==> src/rtl/mux_pkg.sv <==
// rtl/mux_pkg.sv - shared constants and helpers for the stream mux slice
package mux_pkg;

  localparam int MODE_SELECT = 0;
  localparam int MODE_RR     = 1;

  // Ceiling log2, used to size select/tag fields from the channel count
  function automatic int clog2(input int value);
    int result;
    result = 0;
    while ((1 << result) < value) begin
      result = result + 1;
    end
    return result;
  endfunction

endpackage

==> src/rtl/rr_arbiter.sv <==
// rtl/rr_arbiter.sv - round-robin one-hot arbiter owning its rotating priority pointer
module rr_arbiter
  import mux_pkg::*;
#(
  parameter int N    = 4,
  parameter int SELW = clog2(N)
) (
  input  logic            clk,
  input  logic            rst_n,
  input  logic [N-1:0]    req,
  input  logic            advance,
  output logic [N-1:0]    grant,
  output logic [SELW-1:0] grant_idx
);

  logic [SELW-1:0] ptr_q;
  logic [SELW-1:0] ptr_d;
  logic [SELW:0]   cand;
  logic            found;

  // Search ptr, ptr+1, ..., N-1, 0, ..., ptr-1; the wrap is an explicit compare so any N works
  always_comb begin
    grant     = '0;
    grant_idx = '0;
    found     = 1'b0;
    cand      = '0;
    for (int k = 0; k < N; k++) begin
      cand = {1'b0, ptr_q} + (SELW+1)'(k);
      if (cand >= (SELW+1)'(N)) begin
        cand = cand - (SELW+1)'(N);
      end
      if (!found && req[cand[SELW-1:0]]) begin
        found                   = 1'b1;
        grant[cand[SELW-1:0]]   = 1'b1;
        grant_idx               = cand[SELW-1:0];
      end
    end
  end

  // Next pointer: one past the channel that just transferred, wrapping at N-1
  always_comb begin
    ptr_d = ptr_q;
    if (advance) begin
      ptr_d = (grant_idx == SELW'(N - 1)) ? '0 : grant_idx + SELW'(1);
    end
  end

  // Pointer register; moves only when a beat is actually taken
  always_ff @(posedge clk or negedge rst_n) begin
    if (!rst_n) begin
      ptr_q <= '0;
    end else begin
      ptr_q <= ptr_d;
    end
  end

endmodule

==> src/rtl/stream_mux_rr.sv <==
// rtl/stream_mux_rr.sv - N-way valid/ready stream mux with select or round-robin grant and registered output
module stream_mux_rr
  import mux_pkg::*;
#(
  parameter int WIDTH = 32,
  parameter int N     = 4,
  parameter int SELW  = clog2(N),
  parameter int MODE  = MODE_SELECT
) (
  input  logic               clk,
  input  logic               rst_n,
  input  logic [N*WIDTH-1:0] in_data,
  input  logic [N-1:0]       in_valid,
  output logic [N-1:0]       in_ready,
  input  logic [SELW-1:0]    sel,
  output logic [WIDTH-1:0]   out_data,
  output logic [SELW-1:0]    out_src,
  output logic               out_valid,
  input  logic               out_ready
);

  logic [N-1:0]     grant;
  logic [SELW-1:0]  grant_idx;
  logic             can_load;
  logic             xfer;
  logic [WIDTH-1:0] beat_data;

  logic             active_q;
  logic             active_d;
  logic             out_valid_q;
  logic             out_valid_d;
  logic [WIDTH-1:0] out_data_q;
  logic [WIDTH-1:0] out_data_d;
  logic [SELW-1:0]  out_src_q;
  logic [SELW-1:0]  out_src_d;

  // The output register can take a beat when empty or when its beat leaves this cycle.
  // active_q keeps in_ready low while reset is asserted, so an aborted beat never handshakes.
  assign can_load = !out_valid_q || out_ready;
  assign in_ready = grant & {N{can_load && active_q}};
  assign xfer     = |in_ready;

  generate
    if (MODE == MODE_RR) begin : g_rr
      logic unused_sel;
      assign unused_sel = ^sel;

      rr_arbiter #(
        .N    (N),
        .SELW (SELW)
      ) u_arb (
        .clk       (clk),
        .rst_n     (rst_n),
        .req       (in_valid),
        .advance   (xfer),
        .grant     (grant),
        .grant_idx (grant_idx)
      );
    end else begin : g_select
      logic sel_in_range;
      assign sel_in_range = ({1'b0, sel} < (SELW+1)'(N));
      assign grant_idx    = sel;

      // Explicit select: out-of-range sel grants nothing
      always_comb begin
        grant = '0;
        if (sel_in_range) begin
          grant[sel] = in_valid[sel];
        end
      end
    end
  endgenerate

  // One-hot AND-OR data select; no priority chain on the datapath
  always_comb begin
    beat_data = '0;
    for (int i = 0; i < N; i++) begin
      beat_data = beat_data | (in_data[i*WIDTH +: WIDTH] & {WIDTH{grant[i]}});
    end
  end

  // Output register next state: load replaces any draining beat, otherwise drain or hold
  always_comb begin
    active_d    = 1'b1;
    out_valid_d = out_valid_q;
    out_data_d  = out_data_q;
    out_src_d   = out_src_q;
    if (xfer) begin
      out_valid_d = 1'b1;
      out_data_d  = beat_data;
      out_src_d   = grant_idx;
    end else if (out_ready) begin
      out_valid_d = 1'b0;
    end
  end

  // Output register and post-reset enable
  always_ff @(posedge clk or negedge rst_n) begin
    if (!rst_n) begin
      active_q    <= 1'b0;
      out_valid_q <= 1'b0;
      out_data_q  <= '0;
      out_src_q   <= '0;
    end else begin
      active_q    <= active_d;
      out_valid_q <= out_valid_d;
      out_data_q  <= out_data_d;
      out_src_q   <= out_src_d;
    end
  end

  assign out_valid = out_valid_q;
  assign out_data  = out_data_q;
  assign out_src   = out_src_q;

endmodule

==> config.mk <==
export PLATFORM = ihp-sg13g2
export DESIGN_NAME = stream_mux_rr
export DESIGN_NICKNAME = d
export VERILOG_FILES = /design/src/rtl/mux_pkg.sv /design/src/rtl/rr_arbiter.sv /design/src/rtl/stream_mux_rr.sv
export SDC_FILE = /design/constraint.sdc
export NUM_CORES = 1
export LEC_CHECK = 0
export ABC_AREA = 0
export BUFFER_PORTS_ARGS = -buffer_cell sg13g2_buf_2
export CAP_MARGIN = 20
export CELL_PAD_IN_SITES_DETAIL_PLACEMENT = 0
export CELL_PAD_IN_SITES_GLOBAL_PLACEMENT = 1
export CORE_UTILIZATION = 31
export CTS_CLUSTER_SIZE = 6
export DETAILED_ROUTE_END_ITERATION = 8
export PLACE_DENSITY = 0.89
export SETUP_SLACK_MARGIN = 0.15
export SLEW_MARGIN = 20
export SYNTH_ARGS = -nofsm -noshare
export SYNTH_HDL_FRONTEND = slang
export SYNTH_SLANG_ARGS = --single-unit
==> constraint.sdc <==
create_clock -name clk -period 1.3 [get_ports clk]
set_clock_uncertainty 0.05 [all_clocks]
set_input_delay 0.26 -clock clk [delete_from_list [all_inputs] [get_ports clk]]
set_output_delay 0.26 -clock clk [all_outputs]
set_load 0.01 [all_outputs]
Word level (Yosys, flattened, before mapping)
Cells that the tools add are included.
{"block": "classes", "order_cmp": 2, "n_mux": 6, "bitwise": 9, "n_reduce_logical": 6}
{"operator": "32-bit bitwise AND", "n": 4}
{"operator": "32-bit OR", "n": 3}
{"operator": "4-bit bitwise AND", "n": 2}
{"operator": "1-bit two-way mux", "n": 4}
{"operator": "4-bit OR reduction", "n": 1}
{"operator": "2-bit by 3-bit < comparator with 1-bit output (second input constant)", "n": 1}
{"operator": "1-bit binary-select mux with 2-bit select", "n": 1}
{"operator": "1-bit demux with 2-bit select", "n": 1}
{"operator": "2-bit by 1-bit greater-or-equal comparator with 1-bit output (second input constant)", "n": 1}
{"operator": "1-bit logical AND", "n": 2}
{"operator": "2-bit nonzero test", "n": 1}
{"operator": "1-bit logical NOT", "n": 1}
{"operator": "1-bit logical OR", "n": 1}
{"block": "totals", "regBits": 36, "in_bits": 137, "out_inout_bits": 39, "elab_cells": 27}

Longest topological paths before layout
Gate-level depths: netlist of run 1.
{"block": "depth", "ltp_word": 9, "mapped_depth": 7, "ltp_nobuf": 4}

Worst setup path before layout of run 1
No wires, ideal clock.
{"block": "synth_timing", "path_kind": "in2out", "startpoint": "input sel[0]", "endpoint": "output in_ready[0]", "t_arrival_ps": 817, "required_time_ps": 990, "path_slack_ps": 173, "stages": 4, "n_path_buf": 2, "cell_sequence": "buf_4 > nor3_2 > buf_1 > nor2b_1"}
{"block": "synth_via", "elab_chain_len": 6, "elab_cells_between_ends": 9, "cone_classes": "2 x order compare; 4 x mux; 2 x bitwise; 1 x reduce/logical"}
{"element": "start: declaration", "line": "stream_mux_rr.sv:15", "text": "input logic [SELW-1:0] sel,"}
{"element": "2-bit by 3-bit < comparator with 1-bit output (implied by the code) / 2-bit by 1-bit greater-or-equal comparator with 1-bit output (equally long branches)", "line": "stream_mux_rr.sv:68", "text": "grant[sel] = in_valid[sel];"}
{"element": "1-bit logical AND (implied by the code)", "line": "stream_mux_rr.sv:68"}
{"element": "1-bit two-way mux (implied by the code)", "line": "stream_mux_rr.sv:68"}
{"element": "1-bit demux with 2-bit select", "line": "stream_mux_rr.sv:68"}
{"element": "4-bit bitwise AND (no line) *"}
{"element": "4-bit bitwise AND *", "line": "stream_mux_rr.sv:40", "text": "assign in_ready = grant & {N{can_load && active_q}};"}
{"element": "end: declaration", "line": "stream_mux_rr.sv:14", "text": "output logic [N-1:0] in_ready,"}
Every way passes the cells marked *; elsewhere a longest branch is shown, timed or not. The select of a mux whose other input is x is not followed.

Final worst setup path of run 1
{"block": "layout_timing", "startpoint": "input sel[1]", "endpoint": "output in_ready[0]"}
Same word-level chain as after synthesis.

==> flow_summary.json, run 1 <==
{
  "grt_pass1_vias": 3015,
  "worstPathRequired_ns": 0.99,
  "yosys_warnings": 1,
  "dr.pass1.iters": 5,
  "syn-num-nets": 417,
  "worstPathMaxFanout": 8,
  "clockBufferDepth": 2,
  "grt-ovfl-total": 0,
  "antenna_left": 0,
  "finalWorstPathRequiredPeriod_ns": 1.13,
  "insertion_delay_ns": 0.22,
  "reg2reg_from": "out_valid",
  "drv_fanout": 0,
  "yosys.cell_types.count": 21,
  "tap_cells": 0,
  "slowest_delay_ns": 0.10,
  "core_sq_um": 13000,
  "finalCritPeriodShare_pct": 87.1,
  "setup_tns_ns": 0,
  "hold_path.class": "in2reg",
  "crit_slowest_cell": "buf_4",
  "crit_path_end_kind": "primary output",
  "synth_seq_cells": 36,
  "holdBufCountCts": 0,
  "ioPinCount": 176,
  "top_layer": "Metal4",
  "drt_iter0_drc": 168,
  "cts_buffers": 9,
  "wl_metal4_um": 215,
  "r2r-end": "out_data[1]",
  "dpl.hpwl_mm": 12.0,
  "hold_violations": 0,
  "root_buffer": "buf_4",
  "grt_usage_pct": 8.26,
  "area_growth_syn_to_layout_pct": 49.8,
  "via_count": 2840,
  "path_cells": "buf_2, buf_4, nor3_2, buf_2, nor2b_1, buf_2",
  "antennaDiodeCount": 0,
  "whs_endpoint": "out_valid",
  "gp_congestion": 0.587,
  "rows": 30,
  "antenna_found_initial": 0,
  "clock-sinks": 36,
  "cpMostUsedCell": "buf_2",
  "fmax_mhz": 883,
  "reg2regPathDepth": 5,
  "wl_per_cell_um": 28.1,
  "path_depth": 6,
  "viasPerCell": 5.67,
  "finalCoreUtilization_pct": 47.3,
  "drive_gt1_share_pct": 43.7,
  "r2r_slack_ns": 0.35,
  "path_buf_inv": 4,
  "tightest_slew_ns": 0.241,
  "power_leakage_uw": 0.460,
  "synth.avg_cell_area_sq_um": 14.7,
  "drc_errors": 0,
  "peakVddDrop_mv": 6.15,
  "htreeDepth": 3,
  "power_density_nw_per_um2": 491,
  "wl_metal2_mm": 7.60,
  "crit_arrival_ns": 0.82,
  "grt_max_degree": 9,
  "netlist_instances": 280,
  "maxSlewViolCount": 0,
  "final_common_cell": "buf_2",
  "tritoncts": "built",
  "yosysSeqAreaShare_pct": 42.9,
  "drt_wl_total_mm": 14.1,
  "die_w_um": 150,
  "outcome": "completed",
  "die_area_sq_um": 22500,
  "grt_pass1_wl_mm": 20.5,
  "start_kind": "input port",
  "clk_pin_slew_worst_paths_ns": 0.04,
  "die_h_um": 150,
  "rsz0062_at_grt": "true",
  "whs_path_depth": 3,
  "start_util_pct": 31.6,
  "nNetsFinal": 636,
  "wl_metal3_mm": 6.25,
  "synth_area_sq_um": 4110,
  "slew_headroom_pct": 90.4,
  "hp-start": "out_ready",
  "io_buffers": 175,
  "most-common-layout-cells": "buf_2, o21ai_1, nand2_1, inv_1, dfrbpq_1",
  "report.final.setup_viol": 0,
  "cpLargestDelayFamily": "buffers and inverters",
  "drv_cap": 0,
  "criticalPathCategory": "in2out"
}
==> cell usage after synthesis (all sizes together) <==
| cell | number | share of area [%] |
|---|---|---|
| nor2b | 2 | 0.44 |
| mux2 | 1 | 0.44 |
| nand2b | 2 | 0.44 |
| inv | 33 | 4.4 |
| nand2 | 37 | 6.5 |
| o21ai | 65 | 14 |
| mux4 | 1 | 0.93 |
| nand3 | 2 | 0.44 |
| nor3 | 1 | 0.40 |
| buf | 30 | 7.7 |
| dfrbpq | 36 | 43 |
| and2 | 1 | 0.22 |
| nor2 | 3 | 0.62 |
| nand4 | 32 | 8.5 |
| tiehi | 1 | 0.18 |
| nand3b | 1 | 0.31 |
| a221oi | 32 | 11 |
==> flip-flops by register name (all words and copies together) (netlist names) <==
register   count
out_valid      1
active_q       1
out_src        2
out_data      32
==> tightest hold or removal path: cells and delay by family <==
family | cells | cell delay [ns]
buffers and inverters | 1 | 0.05
and+or+nand+nor | 2 | 0.13
==> kinds of logic after synthesis <==
family	synth area share, %
muxes	1.37
buffers and inverters	12.0
AOI/OAI and AO/OA	25.6
and+or+nand+nor	17.9
DFF	42.9
other	0.177
==> report_power, final <==
part,switching [uW],internal (uW),total [uW]
clock,260,263,523
sequential,67.4,1760,1820
combinational,340,338,677
==> final cells by class <==
class / instances / area [sq um]
Clock inverter: 4 / 21.8
Clock buffer: 9 / 131
Multi-Input combinational cell: 180 / 1850
Fill cell: 834 / 6850
Timing Repair Buffer: 238 / 2200
Inverter: 33 / 180
Tie cell: 1 / 7.26
Sequential cell: 36 / 1770
==> how the worst max path moves through the flow <==
stage / to / from / slack [ns]
after global routing: in_ready[0] / sel[1] / 0.14
after global placement: out_data[27] / sel[1] / 0.04
after floorplan: in_ready[0] / sel[0] / 0.17
after detailed placement: out_data[6] / sel[0] / 0.01
after CTS: in_ready[2] / out_valid / 0.15
final: in_ready[0] / sel[1] / 0.17
==> metal layers <==
| metal | up-vias | global-route usage (%) |
|---|---|---|
| Metal5 | - | 0 |
| Metal4 | 0 | 0 |
| Metal3 | 55 | 12.9 |
| Metal2 | 1296 | 21.0 |
| Metal1 | 1489 | - |
==> what timing repair did <==
action | CTS | global route
pin swaps | 2 | 3
endpoints found under the setup margin | 2 | 5
gates resized for setup | 1 | 7
setup buffers | 1 | 3
==> through the flow <==
| stage | area [sq um] | hold slack, ns | power (uW) | setup slack (ns) | instances |
|---|---|---|---|---|---|
| 6_report | 6160 | 0.208 | 3020 | 0.167 | 501 |
| 5_1_grt | 6160 | 0.188 | 3170 | 0.140 | 501 |
| 4_1_cts | 6120 | 0.214 | 3040 | 0.152 | 498 |
| 3_5_place_dp | 5950 | 0.227 | 2510 | 0.0146 | 484 |
| 3_3_place_gp | 5950 | 0.220 | 2490 | 0.0420 | 484 |
| 2_1_floorplan | 4110 | 0.237 | 2100 | 0.173 | 280 |
Note: power is estimated with default switching activity, not from simulation.
==> run 2: changes to the inputs <==
--- a/config.mk
+++ b/config.mk
@@ -8,12 +8,10 @@
 export ABC_AREA = 0
 export BUFFER_PORTS_ARGS = -buffer_cell sg13g2_buf_2
 export CAP_MARGIN = 20
-export CELL_PAD_IN_SITES_DETAIL_PLACEMENT = 0
-export CELL_PAD_IN_SITES_GLOBAL_PLACEMENT = 1
-export CORE_UTILIZATION = 31
+export CORE_UTILIZATION = 44
 export CTS_CLUSTER_SIZE = 6
 export DETAILED_ROUTE_END_ITERATION = 8
-export PLACE_DENSITY = 0.89
+export PLACE_DENSITY = 0.9
 export SETUP_SLACK_MARGIN = 0.15
 export SLEW_MARGIN = 20
 export SYNTH_ARGS = -nofsm -noshare
==> flow_summary.json, run 2 (synthesized netlist as in run 1, its figures left out) <==
{
  "outcome": "completed",
  "final_common_cell": "buf_2",
  "slowest_delay_ns": 0.20,
  "drive_gt1_share_pct": 43.5,
  "crit_slowest_cell": "dfrbpq_2",
  "io_buffers": 175,
  "wl_per_cell_um": 27.9,
  "root_buffer": "buf_4",
  "hold_violations": 0,
  "placed_cell_area_sq_um": 5920,
  "finalWorstPathRequiredPeriod_ns": 1.11,
  "worstPathMaxFanout": 3,
  "antenna_found_initial": 0,
  "cts_buffers": 9,
  "switching_power_uw": 651,
  "worstPathRequired_ns": 0.99,
  "holdWs_ns": 0.235,
  "peakVddDrop_mv": 5.45,
  "most-common-layout-cells": "buf_2, o21ai_1, nand2_1, inv_1, dfrbpq_1",
  "slew_headroom_pct": 90.9,
  "p_clk_share_pct": 17.1,
  "layoutNonFillerInstCount": 496,
  "core_sq_um": 9070,
  "grt_usage_pct": 10.6,
  "start_util_pct": 45.3,
  "whs_endpoint": "out_data[26]",
  "hold_path.class": "reg2reg",
  "clk_pin_slew_worst_paths_ns": 0.04,
  "grt_pass1_vias": 2899,
  "criticalPathCategory": "reg2out",
  "finalCritPeriodShare_pct": 85.3,
  "htreeDepth": 3,
  "finalCoreUtilization_pct": 67.4,
  "reg2regPathDepth": 7,
  "power_leakage_uw": 0.226,
  "clockBufferDepth": 2,
  "dpl.hpwl_mm": 11.7,
  "startpoint": "out_valid",
  "switching_share_pct": 21.7,
  "antenna_left": 0,
  "drv_cap": 0,
  "tritoncts": "built",
  "crit_arrival_ns": 0.80,
  "clock-sinks": 36,
  "post-place-cells": 480,
  "tightest_slew_ns": 0.227,
  "power_density_nw_per_um2": 491,
  "grt_max_degree": 9,
  "drt_wl_total_mm": 13.8,
  "largest_register_ffs": 32,
  "reg2reg_from": "out_valid",
  "p_int_uw": 2350,
  "antennaDiodeCount": 0,
  "grt-ovfl-total": 0,
  "area_growth_syn_to_layout_pct": 48.8,
  "maxSlewViolCount": 0,
  "gp_congestion": 0.589,
  "tap_cells": 0,
  "fmax_mhz": 902,
  "whs_path_depth": 2,
  "ioPinCount": 176,
  "start_kind": "flip-flop",
  "dr.pass1.iters": 4,
  "drc_errors": 0,
  "hp-start": "out_data[26]",
  "setup_tns_ns": 0,
  "rows": 25,
  "nNetsFinal": 631,
  "via_count": 2966,
  "grt_pass1_wl_mm": 20.5,
  "rsz0062_at_grt": "true",
  "fillers": 476,
  "r2r-end": "out_data[18]",
  "insertion_delay_ns": 0.22,
  "holdBufCountCts": 0,
  "die_area_sq_um": 17300,
  "seq_power_share_pct": 60.6,
  "die_h_um": 132,
  "drv_fanout": 0,
  "drt_iter0_drc": 304,
  "fin_area_sq_um": 6120,
  "pwr-share-comb_pct": 22.3,
  "die_w_um": 132,
  "report.final.setup_viol": 0,
  "viasPerCell": 5.98,
  "path_cells": "nand2b_1, nand3_1, nor2_1, buf_2",
  "r2r_slack_ns": 0.26,
  "crit_path_end_kind": "primary output"
}
## run 2: worst max-delay path by stage
| stage | slack [ns] | cells after the start | endpoint |
|---|---|---|---|
| detailed placement | -0.31 | 8 | out_data[12] |
| global placement | 0.01 | 7 | out_data[12] |
| global route | 0.11 | 4 | in_ready[3] |
| finish | 0.19 | 4 | in_ready[3] |
| floorplan | 0.17 | 4 | in_ready[0] |
| CTS | 0.16 | 5 | in_ready[3] |
## run 2: power groups by stage
stage | Sequential (uW) | Clock [uW] | Combinational, uW
after floorplan | 1860 | 0 | 237
after global placement | 1830 | 0 | 642
after detailed placement | 1840 | 0 | 665
after CTS | 1820 | 527 | 670
after global routing | 1830 | 578 | 735
final | 1820 | 513 | 670
## run 2: what timing repair did
action,in CTS,in global routing
setup endpoints to repair,24,9
pin swaps,1,3
setup buffers,2,2
resized for setup,4,5
## run 2: area by class of cell
cell class	count	area, sq um	share of cell area [%]
sequential	36	1770	28.9
tie	1	7.26	0.119
inverter	33	180	2.94
timing repair buffer	233	2170	35.4
clock buffer	9	131	2.14
multi-input combinational	180	1850	30.2
clock inverter	4	21.8	0.356
## run 2: per-stage QoR
stage                     setup WS [ns]  power, uW
final                             0.191       3000
after global routing              0.110       3140
after CTS                         0.156       3020
after detailed placement         -0.311       2500
after global placement           0.0132       2470
after floorplan                   0.173       2100
## run 2: metal layers
metal   share of wire [%]  vias up  wire [um]  global-route usage [%]
Metal4                5.0        0        686                   0.190
Metal2                 56     1370       7720                    29.6
Metal3                 39      116       5410                    14.7
Metal1                  -     1480          -                       -
Metal5                  0        -          0                       0
## run 2: critical path: cells and delay by family (launching register included)
family | cells | cell delay (ns)
DFF | 1 | 0.20
and+or+nand+nor | 3 | 0.27
buffers and inverters | 1 | 0.10
==> run 3: changes to the inputs <==
--- a/config.mk
+++ b/config.mk
@@ -12,7 +12,7 @@
 export CTS_CLUSTER_SIZE = 6
 export DETAILED_ROUTE_END_ITERATION = 8
 export PLACE_DENSITY = 0.9
-export SETUP_SLACK_MARGIN = 0.15
+export SETUP_SLACK_MARGIN = 0.3
 export SLEW_MARGIN = 20
 export SYNTH_ARGS = -nofsm -noshare
 export SYNTH_HDL_FRONTEND = slang
==> flow_summary.json, run 3 (synthesized netlist as in run 1, its figures left out) <==
{
  "fin_area_sq_um": 6650,
  "fillers": 397,
  "die_area_sq_um": 17300,
  "core_sq_um": 9070,
  "final_common_cell": "buf_2",
  "die_h_um": 132,
  "nNetsFinal": 632,
  "placed_cell_area_sq_um": 5830,
  "outcome": "completed",
  "worstPathRequired_ns": 0.99,
  "grt_pass1_vias": 2793,
  "tritoncts": "built",
  "path_depth": 6,
  "antenna_left": 0,
  "crit_slowest_cell": "dfrbpq_2",
  "layoutNonFillerInstCount": 497,
  "fmax_mhz": 850,
  "area_growth_syn_to_layout_pct": 61.7,
  "root_buffer": "buf_4",
  "most-common-layout-cells": "buf_2, o21ai_1, inv_1",
  "slowest_delay_ns": 0.19,
  "hold_violations": 0,
  "worstPathMaxFanout": 3,
  "crit_arrival_ns": 0.87,
  "crit_path_end_kind": "primary output",
  "grt-ovfl-total": 0,
  "grt_max_degree": 9,
  "via_count": 3114,
  "clockBufferDepth": 2,
  "finalWorstPathRequiredPeriod_ns": 1.18,
  "peakVddDrop_mv": 3.35,
  "drc_errors": 0,
  "reg2reg_from": "out_valid",
  "crit_path_end": "in_ready[0]",
  "grt_pass1_wl_mm": 19.9,
  "power_density_nw_per_um2": 481,
  "viasPerCell": 6.27,
  "finalCritPeriodShare_pct": 90.5,
  "antenna_found_initial": 0,
  "wl_per_cell_um": 29.3,
  "r2r_slack_ns": 0.15,
  "clk_pin_slew_worst_paths_ns": 0.04,
  "hold_path.class": "in2async",
  "totalPowerFinal_uw": 3190,
  "antennaDiodeCount": 0,
  "reg2regPathDepth": 10,
  "path_buf_inv": 3,
  "start_util_pct": 45.3,
  "cts_buffers": 9,
  "io_buffers": 175,
  "grt_usage_pct": 10.6,
  "rows": 25,
  "start_kind": "flip-flop",
  "r2r-end": "out_data[19]",
  "criticalPathCategory": "reg2out",
  "gp_congestion": 0.575,
  "insertion_delay_ns": 0.22,
  "slew_headroom_pct": 90.1,
  "htreeDepth": 3,
  "maxSlewViolCount": 0,
  "path_cells": "nand2b_1, buf_1, buf_2, nand2_2, nor2b_2, buf_2",
  "drv_cap": 0,
  "startpoint": "out_valid",
  "rsz0062_at_grt": "true",
  "post-place-cells": 474,
  "cpMostUsedCell": "buf_2",
  "dr.pass1.iters": 5,
  "dpl.hpwl_mm": 11.5,
  "setup_tns_ns": 0,
  "drive_gt1_share_pct": 51.3,
  "tightest_slew_ns": 0.249,
  "drt_iter0_drc": 410,
  "largest_register_ffs": 32,
  "die_w_um": 132,
  "drv_fanout": 0,
  "ioPinCount": 176,
  "cpLargestDelayFamily": "buffers and inverters",
  "clock-sinks": 36,
  "report.final.setup_viol": 0,
  "drt_wl_total_mm": 14.6,
  "power_leakage_uw": 0.215,
  "tap_cells": 0
}
[run 3: changes by cell type in the layout (fill, tap and decap cells not counted), sizes merged]
cell | previous run | this run
buf | 242 | 243
[run 3: worst min-delay path by stage]
stage | start | endpoint
6_report | rst_n | out_data[30]
3_5_place_dp | out_data[13] | out_data[13]
2_1_floorplan | out_data[0] | out_data[0]
5_1_grt | rst_n | out_data[29]
3_3_place_gp | out_data[18] | out_data[18]
4_1_cts | rst_n | out_data[29]
[run 3: power by group]
group / switching [uW] / internal, uW
logic: 381 / 442
clock network: 272 / 263
registers: 80.7 / 1760
[run 3: per-layer routing]
metal	vias to the layer above	GRT usage [%]	wire length (um)
Metal5	-	0	0
Metal4	0	0.190	1310
Metal3	222	13.9	5460
Metal2	1403	30.3	7780
Metal1	1489	-	-
[run 3: area by class of cell]
cell class | instances | area (sq um) | area share [%]
tie cells | 1 | 7.26 | 0.109
repair buffers | 234 | 2590 | 39.0
clock buffers | 9 | 131 | 1.97
clock inverters | 4 | 21.8 | 0.328
inverters | 33 | 180 | 2.70
flip-flops and latches | 36 | 1770 | 26.6
multi-input cells | 180 | 1950 | 29.3
[run 3: metrics by stage]
stage / hold WS (ns) / util [%] / worst slack [ns]
5_1_grt: 0.209 / 73.3 / 0.0711
3_5_place_dp: 0.227 / 64.3 / -0.0225
6_report: 0.226 / 73.3 / 0.123
3_3_place_gp: 0.221 / 64.3 / 0.0446
4_1_cts: 0.219 / 67.1 / 0.182
2_1_floorplan: 0.237 / - / 0.221
[run 3: timing repair]
item	CTS	global route
setup buffers	5	5
pin swaps	3	6
cloned	0	0
hold buffers	0	0
endpoints found under the setup margin	28	39
gates resized for setup	21	62
[run 3: worst reg2reg max path, stage delays in order (launching register included)]
cell      delay [ns]
dfrbpq_2        0.19
nand2b_1        0.09
buf_1           0.09
buf_2           0.08
buf_1           0.07
nand3_1         0.04
buf_4           0.12
buf_16          0.09
buf_16          0.08
nand2_1         0.07
o21ai_1         0.06
